Note: the PDK is modified. The flow below ran on ASAP7 with modified .lib files, in which the cells' delays, pin capacitances and power were randomly rescaled. The results are therefore not those of the original ASAP7. The other PDK files (.lef, .gds, wire RC) are unchanged.

## src/rtl/hazard_stall_unit.sv

```systemverilog
// ID-stage hazard controller: load-use and MUL/DIV stalls, taken-branch flush.
// Optional stall-cycle counter built when STALL_PERF_EN is defined.
module hazard_stall_unit #(
    parameter int MD_LATENCY = 4,
    parameter int REG_AW     = 5
) (
    input  logic              iClk,
    input  logic              iReset,
    input  logic [REG_AW-1:0] iIdRegRs,
    input  logic [REG_AW-1:0] iIdRegRt,
    input  logic              iIdUsesRt,
    input  logic              iIdMdOp,
    input  logic              iIdHiLoRead,
    input  logic              iExMemRead,
    input  logic [REG_AW-1:0] iExRegRt,
    input  logic              iBranchTaken,
    output logic              oPcWrite,
    output logic              oIfIdWrite,
    output logic              oIfIdFlush,
    output logic              oIdExBubble,
    output logic              oMdBusy,
    output logic [31:0]       oStallCycles
);

    localparam int CW = $clog2(MD_LATENCY + 1);

    typedef enum logic {
        IDLE,
        BUSY
    } state_t;

    state_t        state_q, state_d;
    logic [CW-1:0] cnt_q, cnt_d;
    logic          lu, md, stall, accept;

    always_comb begin
        lu = iExMemRead && (iExRegRt != '0) &&
             ((iExRegRt == iIdRegRs) ||
              (iIdUsesRt && (iExRegRt == iIdRegRt)));
        md = (state_q == BUSY) && (iIdMdOp || iIdHiLoRead);
        stall = (lu || md) && !iBranchTaken;
        accept = (state_q == IDLE) && iIdMdOp && !stall && !iBranchTaken;
    end

    // Reset forces a NOP into both pipeline registers regardless of hazards.
    always_comb begin
        oPcWrite    = 1'b1;
        oIfIdWrite  = 1'b1;
        oIfIdFlush  = 1'b0;
        oIdExBubble = 1'b0;
        oMdBusy     = (state_q == BUSY) && !iReset;
        if (iReset) begin
            oPcWrite    = 1'b0;
            oIfIdWrite  = 1'b0;
            oIfIdFlush  = 1'b1;
            oIdExBubble = 1'b1;
        end else if (iBranchTaken) begin
            oIfIdFlush  = 1'b1;
            oIdExBubble = 1'b1;
        end else if (stall) begin
            oPcWrite    = 1'b0;
            oIfIdWrite  = 1'b0;
            oIdExBubble = 1'b1;
        end
    end

    always_comb begin
        state_d = state_q;
        cnt_d   = cnt_q;
        unique case (state_q)
            IDLE: begin
                if (accept) begin
                    state_d = BUSY;
                    cnt_d   = CW'(MD_LATENCY);
                end
            end
            BUSY: begin
                if (cnt_q == CW'(1)) begin
                    state_d = IDLE;
                    cnt_d   = '0;
                end else begin
                    cnt_d = cnt_q - CW'(1);
                end
            end
        endcase
    end

    always_ff @(posedge iClk) begin
        if (iReset) begin
            state_q <= IDLE;
            cnt_q   <= '0;
        end else begin
            state_q <= state_d;
            cnt_q   <= cnt_d;
        end
    end

`ifdef STALL_PERF_EN
    logic [31:0] perf_q, perf_d;

    always_comb begin
        perf_d = perf_q;
        if (!oPcWrite && (perf_q != 32'hFFFF_FFFF)) begin
            perf_d = perf_q + 32'd1;
        end
    end

    always_ff @(posedge iClk) begin
        if (iReset) begin
            perf_q <= '0;
        end else begin
            perf_q <= perf_d;
        end
    end

    assign oStallCycles = perf_q;
`else
    assign oStallCycles = 32'h0;
`endif

endmodule
```

## config.mk

```make
export PLATFORM = asap7
export DESIGN_NAME = hazard_stall_unit
export DESIGN_NICKNAME = d
export VERILOG_FILES = /design/src/rtl/hazard_stall_unit.sv
export SDC_FILE = /design/constraint.sdc
export NUM_CORES = 1
export LEC_CHECK = 0
export BC_NLDM_LIB_FILES = /design/modified/asap7sc7p5t_AO_RVT_FF_nldm_211120.lib /design/modified/asap7sc7p5t_INVBUF_RVT_FF_nldm_220122.lib /design/modified/asap7sc7p5t_OA_RVT_FF_nldm_211120.lib /design/modified/asap7sc7p5t_SIMPLE_RVT_FF_nldm_211120.lib /design/modified/asap7sc7p5t_SEQ_RVT_FF_nldm_220123.lib
export BUFFER_PORTS_ARGS = -buffer_cell BUFx4_ASAP7_75t_R
export CELL_PAD_IN_SITES_DETAIL_PLACEMENT = 1
export CELL_PAD_IN_SITES_GLOBAL_PLACEMENT = 1
export CORE_ASPECT_RATIO = 0.7
export CORE_MARGIN = 1.2
export CORE_UTILIZATION = 27
export CORNER = BC
export DETAILED_ROUTE_END_ITERATION = 8
export PLACE_DENSITY_LB_ADDON = 0.1
export SYNTH_ARGS = -nofsm -noshare
export SYNTH_HDL_FRONTEND = slang
export SYNTH_SLANG_ARGS = --single-unit
```

## constraint.sdc

```tcl
# times in ps, capacitances in fF
create_clock -name iClk -period 201 [get_ports iClk]
set_clock_uncertainty 15 [all_clocks]
set_input_delay 40.2 -clock iClk [delete_from_list [all_inputs] [get_ports iClk]]
set_output_delay 40.2 -clock iClk [all_outputs]
set_load 2 [all_outputs]
```

## asap7_excerpts/config.mk

```make
# From asap7/config.mk (excerpt)
# The design's config.mk overrides what is set with ?=.
export DONT_USE_CELLS          = *x1p*_ASAP7* *xp*_ASAP7*
export DONT_USE_CELLS          += SDF* ICG*
export PLACE_DENSITY ?= 0.60
export MIN_ROUTING_LAYER       ?= M2
export MIN_CLK_ROUTING_LAYER   ?= M4
export MAX_ROUTING_LAYER       ?= M7
```

## asap7_excerpts/tech.lef

```lef
# From asap7/lef/asap7_tech_1x_201209.lef (excerpt)
LAYER M2
  TYPE ROUTING ;
  DIRECTION HORIZONTAL ;
  WIDTH 0.018 ;
  PITCH 0.045 0.036 ;
END M2
LAYER M3
  TYPE ROUTING ;
  DIRECTION VERTICAL ;
  PITCH 0.036 ;
  WIDTH 0.018 ;
END M3
LAYER M4
  TYPE ROUTING ;
  DIRECTION HORIZONTAL ;
  PITCH 0.048 ;
  WIDTH 0.024 ;
END M4
LAYER M5
  TYPE ROUTING ;
  DIRECTION VERTICAL ;
  PITCH 0.048 ;
  WIDTH 0.024 ;
END M5
LAYER M6
  TYPE ROUTING ;
  DIRECTION HORIZONTAL ;
  PITCH 0.064 ;
  WIDTH 0.032 ;
END M6
LAYER M7
  TYPE ROUTING ;
  DIRECTION VERTICAL ;
  PITCH 0.064 ;
  WIDTH 0.032 ;
  TYPE ROUTING ;
  DIRECTION VERTICAL ;
END M7
# From asap7/lef/asap7sc7p5t_28_R_1x_220121a.lef (excerpt)
SITE asap7sc7p5t
  CLASS CORE ;
  SIZE 0.054 BY 0.270 ;
END asap7sc7p5t
```

## asap7_excerpts/setRC.tcl

```tcl
# From asap7/setRC.tcl (excerpt)
# kohm/um and fF/um, for estimates until the routed wires are extracted.
set_layer_rc -layer M2 -resistance 4.62311E-02 -capacitance 1.84542E-01
set_layer_rc -layer M3 -resistance 3.63251E-02 -capacitance 1.53955E-01
set_layer_rc -layer M4 -resistance 2.03083E-02 -capacitance 1.89434E-01
set_layer_rc -layer M5 -resistance 1.93005E-02 -capacitance 1.71593E-01
set_layer_rc -layer M6 -resistance 1.18619E-02 -capacitance 1.76146E-01
set_layer_rc -layer M7 -resistance 1.25311E-02 -capacitance 1.47030E-01
set_wire_rc -signal -resistance 3.23151E-02 -capacitance 1.73323E-01
set_wire_rc -clock -resistance 5.13971E-02 -capacitance 1.44549E-01
```

## asap7_excerpts/modified/cells.lib

```liberty
/* modified .lib (not the original values) */
/* Excerpt of the modified library that the flow read. It holds, for a selection of cell families,
   the type with the most instances after synthesis of run 1. It also covers part of the worst setup
   path after synthesis of run 1. Delay tables are given for some arcs of that path, cut to the rows
   and columns near its slews and loads. Where several tables fit an arc's edges, the slowest sets
   its delay; tables that set no delay on this path are left out. The other tables are samples, cut
   to their first index points. Units and nominal conditions, the same in each file, are given once.
   Other cells, attributes and tables are omitted. */
/* /design/modified/asap7sc7p5t_AO_RVT_FF_nldm_211120.lib (modified) */
library (asap7sc7p5t_AO_RVT_FF_nldm_211120) {
  delay_model : table_lookup;
  capacitive_load_unit (1,ff);
  leakage_power_unit : "1pW";
  time_unit : "1ps";
  voltage_unit : "1V";
  nom_voltage : 0.77;
  lu_table_template (delay_template_7x7_x1) {
    variable_1 : input_net_transition;
    variable_2 : total_output_net_capacitance;
  }
  cell (AO21x1_ASAP7_75t_R) {
    area : 0.08748;
    pin (Y) {
      direction : output;
      function : "(A1 * A2) + (B)";
      max_capacitance : 46.08;
      timing () {
        related_pin : "A2";
        timing_sense : positive_unate;
        timing_type : combinational;
        cell_rise (delay_template_7x7_x1) {
          index_1 ("10, 20");
          index_2 ("0.72, 1.44, 2.88");
          values ( \
            "14.4617, 16.8423, 21.1169", \
            "16.7405, 19.1794, 23.4841" \
          );
        }
      }
    }
    pin (A1) {
      direction : input;
      capacitance : 0.669609;
    }
    pin (A2) {
      direction : input;
      capacitance : 0.684907;
    }
    pin (B) {
      direction : input;
      capacitance : 0.68522;
    }
  }
  cell (AO221x2_ASAP7_75t_R) {
    area : 0.16038;
    leakage_power () {
      value : 168.219;
    }
    pin (Y) {
      direction : output;
      function : "(A1 * A2) + (B1 * B2) + (C)";
      max_capacitance : 92.16;
    }
    pin (A1) {
      direction : input;
      capacitance : 0.56586;
    }
    pin (A2) {
      direction : input;
      capacitance : 0.528583;
    }
    pin (B1) {
      direction : input;
      capacitance : 0.616279;
    }
    pin (B2) {
      direction : input;
      capacitance : 0.580101;
    }
    pin (C) {
      direction : input;
      capacitance : 0.576718;
    }
  }
  cell (AOI21x1_ASAP7_75t_R) {
    area : 0.11664;
    pin (Y) {
      direction : output;
      function : "(!A1 * !B) + (!A2 * !B)";
      max_capacitance : 23.04;
      timing () {
        related_pin : "A2";
        timing_sense : negative_unate;
        timing_type : combinational;
        cell_fall (delay_template_7x7_x1) {
          index_1 ("5, 10, 20");
          index_2 ("1.44, 2.88, 5.76");
          values ( \
            "7.91471, 10.9759, 17.0407", \
            "8.93818, 12.0254, 18.0898", \
            "10.5492, 13.9733, 20.2306" \
          );
        }
      }
    }
    pin (A1) {
      direction : input;
      capacitance : 1.33897;
    }
    pin (A2) {
      direction : input;
      capacitance : 1.17695;
    }
    pin (B) {
      direction : input;
      capacitance : 1.34095;
    }
  }
}
/* /design/modified/asap7sc7p5t_INVBUF_RVT_FF_nldm_220122.lib (modified) */
library (asap7sc7p5t_INVBUF_RVT_FF_nldm_211120) {
  lu_table_template (delay_template_7x7_x1) {
    variable_1 : input_net_transition;
    variable_2 : total_output_net_capacitance;
  }
  power_lut_template (power_template_7x7_x1) {
    variable_1 : input_transition_time;
    variable_2 : total_output_net_capacitance;
  }
  cell (BUFx2_ASAP7_75t_R) {
    area : 0.0729;
    leakage_power () {
      value : 136.556;
    }
    pin (Y) {
      direction : output;
      function : "A";
      max_capacitance : 92.16;
      timing () {
        related_pin : "A";
        timing_sense : positive_unate;
        timing_type : combinational;
        cell_fall (delay_template_7x7_x1) {
          index_1 ("10, 20, 40");
          index_2 ("1.44, 2.88, 5.76");
          values ( \
            "12.4774, 14.3134, 17.456", \
            "15.0716, 16.9149, 20.0597", \
            "19.0179, 20.9685, 24.2206" \
          );
        }
      }
      internal_power () {
        related_pin : "A";
        rise_power (power_template_7x7_x1) {
          index_1 ("5, 10, 20");
          index_2 ("1.44, 2.88, 5.76");
          values ( \
            "0.126172, 0.13193, 0.138041", \
            "0.122395, 0.127409, 0.133227", \
            "0.119189, 0.122692, 0.125808" \
          );
        }
      }
    }
    pin (A) {
      direction : input;
      capacitance : 0.542419;
    }
  }
  cell (INVx1_ASAP7_75t_R) {
    area : 0.04374;
    leakage_power () {
      value : 53.4906;
    }
    pin (Y) {
      direction : output;
      function : "!A";
      max_capacitance : 46.08;
      timing () {
        related_pin : "A";
        timing_sense : negative_unate;
        timing_type : combinational;
        cell_rise (delay_template_7x7_x1) {
          index_1 ("5, 10");
          index_2 ("0.72, 1.44");
          values ( \
            "2.98587, 4.12121", \
            "3.83558, 5.088" \
          );
        }
      }
    }
    pin (A) {
      direction : input;
      capacitance : 0.724739;
    }
  }
}
/* /design/modified/asap7sc7p5t_OA_RVT_FF_nldm_211120.lib (modified) */
library (asap7sc7p5t_OA_RVT_FF_nldm_211120) {
  lu_table_template (delay_template_7x7_x1) {
    variable_1 : input_net_transition;
    variable_2 : total_output_net_capacitance;
  }
  cell (OA211x2_ASAP7_75t_R) {
    area : 0.11664;
    leakage_power () {
      value : 91.1921;
    }
    pin (Y) {
      direction : output;
      function : "(A1 * B * C) + (A2 * B * C)";
      max_capacitance : 92.16;
      timing () {
        related_pin : "A1";
        timing_sense : positive_unate;
        timing_type : combinational;
        cell_rise (delay_template_7x7_x1) {
          index_1 ("5, 10");
          index_2 ("1.44, 2.88, 5.76");
          values ( \
            "11.0346, 12.6788, 15.3943", \
            "11.8439, 13.4335, 16.1621" \
          );
        }
      }
    }
    pin (A1) {
      direction : input;
      capacitance : 0.557401;
    }
    pin (A2) {
      direction : input;
      capacitance : 0.587532;
    }
    pin (B) {
      direction : input;
      capacitance : 0.450128;
    }
    pin (C) {
      direction : input;
      capacitance : 0.460679;
    }
  }
}
/* /design/modified/asap7sc7p5t_SIMPLE_RVT_FF_nldm_211120.lib (modified) */
library (asap7sc7p5t_SIMPLE_RVT_FF_nldm_250407) {
  lu_table_template (delay_template_7x7) {
    variable_1 : input_net_transition;
    variable_2 : total_output_net_capacitance;
  }
  power_lut_template (power_template_7x7) {
    variable_1 : input_transition_time;
    variable_2 : total_output_net_capacitance;
  }
  cell (AND3x1_ASAP7_75t_R) {
    area : 0.08748;
    cell_leakage_power : 74.1546;
    leakage_power () {
      value : 74.1546;
    }
    pin (Y) {
      direction : output;
      function : "(A * B * C)";
      max_capacitance : 46.08;
    }
    pin (A) {
      direction : input;
      capacitance : 0.718654;
    }
    pin (B) {
      direction : input;
      capacitance : 0.673692;
    }
    pin (C) {
      direction : input;
      capacitance : 0.709959;
    }
  }
  cell (AND5x1_ASAP7_75t_R) {
    area : 0.11664;
    pin (Y) {
      direction : output;
      function : "(A * B * C * D * E)";
      max_capacitance : 368.64;
      timing () {
        related_pin : "E";
        timing_sense : positive_unate;
        timing_type : combinational;
        cell_rise (delay_template_7x7) {
          index_1 ("5, 10, 20");
          index_2 ("5.76, 11.52, 23.04");
          values ( \
            "33.7411, 46.1533, 69.9222", \
            "34.2398, 46.6509, 70.4254", \
            "35.0293, 47.4397, 71.2183" \
          );
        }
      }
    }
    pin (A) {
      direction : input;
      capacitance : 0.622359;
    }
    pin (B) {
      direction : input;
      capacitance : 0.573143;
    }
    pin (C) {
      direction : input;
      capacitance : 0.571589;
    }
    pin (D) {
      direction : input;
      capacitance : 0.571234;
    }
    pin (E) {
      direction : input;
      capacitance : 0.616446;
    }
  }
  cell (NAND2x1_ASAP7_75t_R) {
    area : 0.08748;
    cell_leakage_power : 62.0694;
    leakage_power () {
      value : 62.0694;
    }
    pin (Y) {
      direction : output;
      function : "(!A) + (!B)";
      max_capacitance : 46.08;
      timing () {
        related_pin : "A";
        timing_sense : negative_unate;
        timing_type : combinational;
        cell_rise (delay_template_7x7) {
          index_1 ("5, 10, 20");
          index_2 ("0.72, 1.44");
          values ( \
            "7.83249, 9.85477", \
            "9.48792, 11.5223", \
            "12.4172, 14.8378" \
          );
        }
      }
    }
    pin (A) {
      direction : input;
      capacitance : 0.852394;
    }
    pin (B) {
      direction : input;
      capacitance : 0.853634;
    }
  }
  cell (NOR2x2_ASAP7_75t_R) {
    area : 0.1458;
    cell_leakage_power : 136.705;
    leakage_power () {
      value : 136.705;
    }
    pin (Y) {
      direction : output;
      function : "(!A * !B)";
      max_capacitance : 92.16;
      timing () {
        related_pin : "A";
        timing_sense : negative_unate;
        timing_type : combinational;
        cell_rise (delay_template_7x7) {
          index_1 ("5, 10");
          index_2 ("1.44, 2.88, 5.76");
          values ( \
            "6.7614, 8.67032, 12.3977", \
            "7.95118, 9.92653, 13.6766" \
          );
        }
      }
    }
    pin (A) {
      direction : input;
      capacitance : 1.56015;
    }
    pin (B) {
      direction : input;
      capacitance : 1.64767;
    }
  }
  cell (OR4x1_ASAP7_75t_R) {
    area : 0.10206;
    cell_leakage_power : 115.41;
    leakage_power () {
      value : 115.41;
    }
    pin (Y) {
      direction : output;
      function : "(A) + (B) + (C) + (D)";
      max_capacitance : 46.08;
      timing () {
        related_pin : "A";
        timing_sense : positive_unate;
        timing_type : combinational;
        cell_rise (delay_template_7x7) {
          index_1 ("5, 10, 20");
          index_2 ("0.72, 1.44");
          values ( \
            "7.8539, 9.47552", \
            "8.97608, 10.5997", \
            "10.523, 12.1789" \
          );
        }
      }
    }
    pin (A) {
      direction : input;
      capacitance : 0.518975;
    }
    pin (B) {
      direction : input;
      capacitance : 0.48478;
    }
    pin (C) {
      direction : input;
      capacitance : 0.483744;
    }
    pin (D) {
      direction : input;
      capacitance : 0.49805;
    }
  }
  cell (TIELOx1_ASAP7_75t_R) {
    area : 0.04374;
    cell_leakage_power : 1.2354;
    leakage_power () {
      value : 1.2354;
    }
    pin (L) {
      direction : output;
      function : "0";
    }
  }
  cell (XNOR2x1_ASAP7_75t_R) {
    area : 0.17496;
    pin (Y) {
      direction : output;
      function : "(A * B) + (!A * !B)";
      max_capacitance : 46.08;
      timing () {
        related_pin : "B";
        timing_sense : positive_unate;
        timing_type : combinational;
        when : "A";
        cell_rise (delay_template_7x7) {
          index_1 ("5, 10, 20");
          index_2 ("0.72, 1.44");
          values ( \
            "7.87721, 8.67251", \
            "8.38613, 9.17901", \
            "9.33323, 10.1345" \
          );
        }
      }
    }
    pin (A) {
      direction : input;
      capacitance : 1.83253;
    }
    pin (B) {
      direction : input;
      capacitance : 1.85217;
    }
  }
  cell (XNOR2x2_ASAP7_75t_R) {
    area : 0.16038;
    cell_leakage_power : 202.218;
    leakage_power () {
      value : 202.218;
    }
    pin (Y) {
      direction : output;
      function : "(A * B) + (!A * !B)";
      max_capacitance : 92.16;
      internal_power () {
        related_pin : "B";
        rise_power (power_template_7x7) {
          index_1 ("5, 10, 20");
          index_2 ("1.44, 2.88, 5.76");
          values ( \
            "0.858444, 0.871992, 0.883489", \
            "0.850243, 0.86298, 0.875181", \
            "0.845272, 0.858263, 0.870578" \
          );
        }
      }
    }
    pin (A) {
      direction : input;
      capacitance : 1.17964;
    }
    pin (B) {
      direction : input;
      capacitance : 1.10563;
    }
  }
}
/* /design/modified/asap7sc7p5t_SEQ_RVT_FF_nldm_220123.lib (modified) */
library (asap7sc7p5t_SEQ_RVT_FF_nldm_220123) {
  lu_table_template (delay_template_7x7) {
    variable_1 : input_net_transition;
    variable_2 : total_output_net_capacitance;
  }
  power_lut_template (passive_power_template_7x1) {
    variable_1 : input_transition_time;
  }
  cell (DFFHQNx1_ASAP7_75t_R) {
    area : 0.2916;
    leakage_power () {
      value : 165.768;
    }
    pin (QN) {
      direction : output;
      function : "IQN";
      max_capacitance : 46.08;
      timing () {
        related_pin : "CLK";
        timing_sense : non_unate;
        timing_type : rising_edge;
        cell_rise (delay_template_7x7) {
          index_1 ("5, 10, 20");
          index_2 ("0.72, 1.44, 2.88");
          values ( \
            "20.5905, 22.6226, 25.9451", \
            "21.55, 23.5578, 26.884", \
            "23.1139, 25.1472, 28.4691" \
          );
        }
      }
    }
    pin (CLK) {
      direction : input;
      capacitance : 0.443708;
      internal_power () {
        when : "(!D * !QN)";
        fall_power (passive_power_template_7x1) {
          index_1 ("5, 10, 20");
          values ( \
            "0.722639, 0.716806, 0.711614" \
          );
        }
      }
    }
    pin (D) {
      direction : input;
      capacitance : 0.528147;
    }
    ff (IQN,IQNN) {
      clocked_on : "CLK";
      next_state : "!D";
    }
  }
}
```

# results with the modified .lib
; ---- Cells and area after synthesis of run 1, for the excerpt's cell types
[synth_cell_usage]
columns = cell, n, area_um2
row1 = BUFx2, 35, 2.552
row2 = XNOR2x2, 7, 1.123
row3 = INVx1, 6, 0.262
row4 = XNOR2x1, 5, 0.875
row5 = DFFHQNx1, 4, 1.166
row6 = AND3x1, 3, 0.262
row7 = AO221x2, 2, 0.321
row8 = AOI21x1, 2, 0.233
row9 = OA211x2, 2, 0.233
row10 = OR4x1, 2, 0.204
row11 = NAND2x1, 2, 0.175
row12 = NOR2x2, 1, 0.146
row13 = AND5x1, 1, 0.117
row14 = AO21x1, 1, 0.087
row15 = TIELOx1, 1, 0.044
row16 = types not in the excerpt (9), 12, 1.254
row17 = total, 86, 9.054

; ---- Slew, load and delay along the worst setup path after synthesis of run 1
; OpenSTA, ideal clock, no wires.
[synth_launch]
kind = input-to-output
input_arrival_ps = 40.2
[synth_arcs]
columns = cell, arc, edge_in_out, input_transition_ps, fanout, load_fF, cell_delay_ps
row1 = XNOR2x1, B to Y, rise to rise, 0.0, 1, 0.62, 7.3
row2 = AND5x1, E to Y, rise to rise, 5.0, 1, 0.68, 22.8
row3 = AO21x2, B to Y, rise to rise, 9.4, 4, 3.63, 17.4
row4 = AO21x1, A2 to Y, rise to rise, 15.6, 2, 1.63, 18.7
row5 = AOI21x1, A2 to Y, rise to fall, 13.7, 2, 2.54, 12.0
row6 = BUFx2, A to Y, fall to fall, 17.4, 1, 2.00, 15.1
[synth_capture]
arrival_time_ps = 133.4
required_ps = 145.8
slack_ps = 12.4

# results with the modified .lib
==> reports/qor.csv, run 1 <==
stage,metric,value,unit
hold_path,min_to,cnt_q[2]$_SDFFE_PP0P_,
worst_setup_path,crit_top_cell,BUFx4,
sta,setup_tns,0,ps
placed_design,dp_hpwl,197,microns
sta,timing.final.crit_share,0.984,
final_layout,fill_cells,232,
synth,syn-instance-count,86,
sta,min_period,198,ps
synth,yosys.area_share.simple,0.187,
worst_setup_path,cp.required,146,ps
die,row_count,17,
synth,synth-seq-cells,4,
synth,syn_avg_cell_area,0.105,sq um
outcome,status,completed,
route,finalWirelength,209,microns
clock_tree,cts_max_level,1,
worst_setup_path,path_buf_inv,2,
worst_setup_path,worstReg2RegEnd,cnt_q[2]$_SDFFE_PP0P_,
route,first_iter_violations,2,
final_layout,fin_area,12.2,sq um
die,floorplan.initialDensity,0.288,
clock_tree,cts.sinks,4,
power,power.density,9930,nW/um^2
route,via_count,668,
placed_design,numPortBuffers,26,
grt,grt_pass1_vias,766,
final_layout,final_util,0.387,
final_layout,antenna_cells,0,
final_layout,stdcell_count,148,
sta,setup_viol,0,
worst_setup_path,end_kind,output pin,
die,die_x,9.32,microns
placed_design,dpl_cell_area,11.7,sq um
sta,hold_violations,0,
worst_setup_path,cp_max_fo,2,
synth,ys_seq_area_frac,0.129,
hold_path,min_path_cells,2,
worst_setup_path,rr_worst_depth,4,
worst_setup_path,critPathArrivalTime,143,ps
clock_tree,clk_latency,20,ps
synth,yosysTopAreaCellShare,0.282,
synth,synth_comb_area_leader,buffers and inverters,
sta,relSlewSlack,0.903,
worst_setup_path,cpPeakStageDelay,19,ps
route,antenna_left,0,
synth,synth_cell_types,24,
clock_tree,cts_root_buf,BUFx2,
synth,synth_area_leaders,"BUFx2, DFFHQNx1, XNOR2x2",
worst_setup_path,slowest_stage,AO21x1,
grt,grt_max_degree,9,
placed_design,place_ws,-0.256,ps
final_layout,syn2layout_area_growth,34.5,%
route,drc_errors,0,
clock_tree,cts_made_buffers,3,
sta,fmax,5060,MHz
sta,worstMarginPinSlew,31.0,ps
power,cellLeakagePower,10.1,nW
die,die_h,7.25,microns
synth,post_synth_instance_area,9.05,sq um
synth,yosys_warnings,1,
die,dieArea,67.5,sq um
hold_path,holdCritStartpoint,iReset,
worst_setup_path,worstPathCellList,"BUFx4, XNOR2x2, AND2x2, AO21x2, AO21x1, OR2x2, BUFx4",
synth,synth_compound_area_frac,0.130,
grt,grt_use_total,0.0373,
grt,grt_overflow,0,
sta,drv_slew,0,
die,core,31.5,sq um
worst_setup_path,r2r_slack,87,ps
sta,grt_setup_unrepaired,no,
route,drt_pass1_iterations,2,
final_layout,drive_gt1_frac,0.456,
synth,yosys.area_share.xor_xnor,0.238,
route,wl_per_cell,1.41,microns
clock_tree,cts_tree,built,
sta,whs,21.1,ps
flow_run,cap_viol_max_count,0,
synth,synthAdderAreaFrac,0,
grt,grt_pass1_wl,314,microns
clock_tree,clk_pin_slew,6,ps
hold_path,hold_path.class,input pin to register,
power,power,0.121,mW
worst_setup_path,critPathKind,input pin to output pin,
clock_tree,cts.path.max_buffers,2,
worst_setup_path,critical_path.top_delay_family,compound AO/OA/AOI/OAI gates,
synth,synth_top_flop_cell,DFFHQNx1,
route,post_drt_via_cell_ratio,4.51,
placed_design,routabilityCongestion,0.511,
final_layout,final_nets,138,
synth,async_flop_share,0,
synth,synth_area_leader_cell,BUFx2,
worst_setup_path,startpoint_type,input pin,
sta,fin_ws,3.28,ps
worst_setup_path,r2r_start,cnt_q[0]$_SDFFE_PP0P_,
die,pin_count,59,
placed_design,dp.cells,144,
power,max-vdd-ir-drop,1.28,mV
timing repair:
item | CTS | global route
gates resized for setup | 0 | 13
setup buffers | 1 | 0
hold endpoints to repair | 0 | 0
pin swaps | 1 | 9
cloned | 0 | 0
setup endpoints to repair | 2 | 3
hold buffers | 0 | 0
layout make-up:
type / instances / area (sq um) / share of cell area
Multi-Input combinational cell: 40 / 5.03 / 0.413
Inverter: 6 / 0.262 / 0.0216
Sequential cell: 4 / 1.17 / 0.0958
Tie cell: 32 / 1.40 / 0.115
Clock buffer: 3 / 0.219 / 0.0180
Timing Repair Buffer: 29 / 3.11 / 0.255
Tap cell: 34 / 0.991 / 0.0814
sequential cells by signal, summed over array words and instances, names as in the netlist:
| register | count |
|---|---|
| cnt_q | 3 |
| state_q | 1 |
metal layers:
| layer | vias up | global-route usage | wire length [microns] |
|---|---|---|---|
| M1 | 264 | - | - |
| M5 | 0 | 0.0369 | 30 |
| M3 | 63 | 0.0543 | 72 |
| M2 | 306 | 0.0643 | 69 |
| M6 | 0 | 0 | 0 |
| M7 | - | 0 | 0 |
| M4 | 35 | 0.0347 | 37 |
cells by family after synthesis:
kind of cell           after synthesis
buffers and inverters               41
AND/OR/NAND/NOR                     17
other                                1
flip-flops                           4
XOR/XNOR                            13
AO/OA/AOI/OAI                       10
layout by cell type (no fill, tap or decap):
cell      count
AND2x2        1
AND2x4        1
AND3x1        3
AND4x1        2
AND5x1        1
AO21x1        1
AO21x2        1
AO221x2       2
AOI21x1       2
BUFx2         3
BUFx3         3
BUFx4        13
BUFx4f       13
DFFHQNx1      4
INVx1         6
NAND2x1       2
NOR2x1        1
NOR2x2        1
OA211x2       2
OA21x2        2
OR2x2         2
OR3x1         1
OR4x1         2
TIELOx1      32
XNOR2x1       5
XNOR2x2       7
XOR2x2        1
synth_stat cells, types with 2 or more instances:
master	n
BUFx2	35
XNOR2x2	7
INVx1	6
XNOR2x1	5
DFFHQNx1	4
AND3x1	3
AND4x1	2
AO221x2	2
AOI21x1	2
NAND2x1	2
OA211x2	2
OA21x2	2
OR2x2	2
OR4x1	2
power by group:
part           internal, mW  switching, mW
clock network        0.0110         0.0104
logic                0.0280         0.0320
registers            0.0346        0.00493
total                0.0736         0.0474
worst max path at each step:
| stage | slack, ps | from | depth (start not counted) | to |
|---|---|---|---|---|
| 3_3_place_gp | 1 | iExRegRt[4] | 7 | oPcWrite |
| 6_report | 3 | iIdRegRt[3] | 7 | oIdExBubble |
| 4_1_cts | 0.1 | iExRegRt[2] | 7 | oIdExBubble |
| 2_1_floorplan | 12 | iIdRegRs[2] | 6 | oPcWrite |
| 3_5_place_dp | -0.3 | iExRegRt[2] | 7 | oPcWrite |
| 5_1_grt | 0.07 | iIdRegRt[4] | 7 | oPcWrite |
(Power assumes the default switching activity.)
==> inputs of run 2 (changes only) <==
Settings changed: CORE_UTILIZATION 27 to 29.
Clock period 201 ps to 237 ps, I/O delays scaled along.
# results with the modified .lib
==> run 2 against run 1 <==
  * Register-to-register slack better by 36 ps
  * Critical endpoint is now oPcWrite
  * Largest cell class unchanged
  * Sequential share of layout area grew 0.42 points
  * Global-route usage grew 0.40 points
  * Power down 16%
  * Final cell count decreased by 3.4%
  * Sequential cell count unchanged
==> reports/qor.csv, run 2 (synthesis gave the netlist of run 1 again) <==
stage,metric,value,unit,change
final_layout,final_cell_mix,"TIELOx1, BUFx4, XNOR2x2",,"was TIELOx1, BUFx4, BUFx4f"
flow_run,cap_viol_max_count,0,,unchanged
clock_tree,cts.path.max_buffers,2,,unchanged
route,post_drt_via_cell_ratio,4.71,,was 4.51
placed_design,place_ws,15.2,ps,was -0.256 ps
final_layout,fin_area,11.7,sq um,was 12.2 sq um
worst_setup_path,cp_max_fo,4,,was 2
die,die_x,9.08,microns,was 9.32 microns
grt,grt_overflow,0,,unchanged
placed_design,numPortBuffers,26,,unchanged
power,cellLeakagePower,9.50,nW,was 10.1 nW
route,finalWirelength,211,microns,was 209 microns
clock_tree,post-cts-setup-buffer-count,0,,was 1
power,power,0.102,mW,was 0.121 mW
sta,worstMarginPinSlew,30.6,ps,was 31.0 ps
clock_tree,cts_made_buffers,3,,unchanged
worst_setup_path,critPathArrivalTime,160,ps,was 143 ps
final_layout,largest_reg_flops,3,,unchanged
final_layout,regMostFlops,cnt_q,,unchanged
grt,grt_use_total,0.0412,,was 0.0373
hold_path,hold_path.class,input pin to register,,unchanged
clock_tree,cts_max_level,1,,unchanged
grt,grt_pass1_vias,775,,was 766
sta,setup_tns,0,ps,unchanged
die,dieArea,64.2,sq um,was 67.5 sq um
sta,drv_slew,0,,unchanged
die,core,28.5,sq um,was 31.5 sq um
sta,grt_setup_unrepaired,no,,unchanged
power,max-vdd-ir-drop,1.26,mV,was 1.28 mV
worst_setup_path,end_kind,output pin,,unchanged
worst_setup_path,critPathKind,input pin to output pin,,unchanged
final_layout,final_nets,135,,was 138
die,floorplan.initialDensity,0.318,,was 0.288
route,antenna_left,0,,unchanged
route,first_iter_violations,3,,was 2
sta,fin_ws,15.1,ps,was 3.28 ps
sta,whs,28.2,ps,was 21.1 ps
final_layout,mostFrequentLayoutCell,TIELOx1,,unchanged
clock_tree,cts_tree,built,,unchanged
power,power_frac_clock,0.184,,was 0.177
clock_tree,clk_pin_slew,6,ps,about the same
clock_tree,cts_root_buf,BUFx2,,unchanged
power,power.switching,0.0403,mW,was 0.0474 mW
sta,min_period,222,ps,
clock_tree,cts.sinks,4,,unchanged
worst_setup_path,rr_worst_depth,4,,unchanged
die,row_count,16,,was 17
worst_setup_path,cp.required,175,ps,was 146 ps
worst_setup_path,worstReg2RegEnd,cnt_q[2]$_SDFFE_PP0P_,,unchanged
route,drt_pass1_iterations,3,,was 2
die,die_h,7.08,microns,was 7.25 microns
power,power_frac_comb,0.486,,was 0.496
die,pin_count,59,,unchanged
final_layout,drive_gt1_frac,0.441,,was 0.456
placed_design,dp.cells,140,,was 144
route,via_count,674,,was 668
outcome,status,completed,,unchanged
worst_setup_path,r2r_start,cnt_q[0]$_SDFFE_PP0P_,,unchanged
sta,hold_violations,0,,unchanged
placed_design,dp_hpwl,203,microns,was 197 microns
worst_setup_path,crit_start,iExRegRt[2],,was iIdRegRt[3]
sta,fmax,4510,MHz,
grt,grt_pass1_wl,320,microns,was 314 microns
grt,grt_max_degree,9,,unchanged
placed_design,dpl_cell_area,11.4,sq um,was 11.7 sq um
final_layout,antenna_cells,0,,unchanged
sta,relSlewSlack,0.904,,was 0.903
power,p_int,0.0615,mW,was 0.0736 mW
route,drc_errors,0,,unchanged
power,power.density,8730,nW/um^2,was 9930 nW/um^2
final_layout,final_util,0.410,,was 0.387
clock_tree,cts_hold_buf,0,,unchanged
final_layout,largestRegisters,"cnt_q (3), state_q (1)",,unchanged
sta,timing.final.crit_share,0.936,,
clock_tree,clk_latency,20,ps,about the same
clock_tree,cts.repair.resized,0,,unchanged
route,wl_per_cell,1.48,microns,was 1.41 microns
worst_setup_path,r2r_slack,123,ps,was 87 ps
final_layout,syn2layout_area_growth,28.8,%,was 34.5%
sta,setup_viol,0,,unchanged
final_layout,stdcell_count,143,,was 148
worst_setup_path,crit_end,oPcWrite,,was oIdExBubble
worst_setup_path,startpoint_type,input pin,,unchanged
power,p_sw_frac,0.396,,was 0.392
placed_design,routabilityCongestion,0.484,,was 0.511
power,pwr-share-seq,0.330,,was 0.327
-- run 2: changes by cell type in the layout (fill, tap and decap cells not counted) --
cell / before / now
BUFx3: 3 / 0
BUFx4: 13 / 26
BUFx4f: 13 / 0
-- run 2: worst max-delay path, cell delays in order --
cell and delay [ps]:
BUFx4 14, XNOR2x1 9, AND5x1 24, AO21x2 18
AO21x1 20, AOI21x1 9, BUFx4 17
-- run 2: routing by layer --
| layer | vias up | GRT usage | routed length, microns |
|---|---|---|---|
| M5 | 0 | 0.0385 | 29 |
| M4 | 30 | 0.0454 | 45 |
| M1 | 259 | - | - |
| M7 | - | 0 | 0 |
| M3 | 73 | 0.0551 | 69 |
| M2 | 312 | 0.0725 | 67 |
| M6 | 0 | 0 | 0 |
-- run 2: final cells by class --
type | instances | area, sq um
Fill cell | 205 | 16.8
Multi-Input combinational cell | 40 | 5.03
Timing Repair Buffer | 26 | 2.65
Tie cell | 32 | 1.40
Sequential cell | 4 | 1.17
Tap cell | 32 | 0.933
Inverter | 6 | 0.262
Clock buffer | 3 | 0.219
-- run 2: worst min-delay path by stage --
stage,startpoint,endpoint,cells after the start
finish,iReset,cnt_q[2]$_SDFFE_PP0P_,2
detailed placement,state_q$_SDFF_PP0_,state_q$_SDFF_PP0_,2
floorplan,cnt_q[0]$_SDFFE_PP0P_,cnt_q[0]$_SDFFE_PP0P_,2
global route,iReset,cnt_q[2]$_SDFFE_PP0P_,2
CTS,iReset,cnt_q[2]$_SDFFE_PP0P_,2
global placement,state_q$_SDFF_PP0_,state_q$_SDFF_PP0_,2
-- run 2: power groups by stage --
stage	sequential [mW]	clock, mW	combinational [mW]
6_report	0.0336	0.0187	0.0495
5_1_grt	0.0339	0.0203	0.0528
4_1_cts	0.0336	0.0188	0.0493
3_5_place_dp	0.0339	0	0.0491
3_3_place_gp	0.0339	0	0.0492
2_1_floorplan	0.0323	0	0.0425
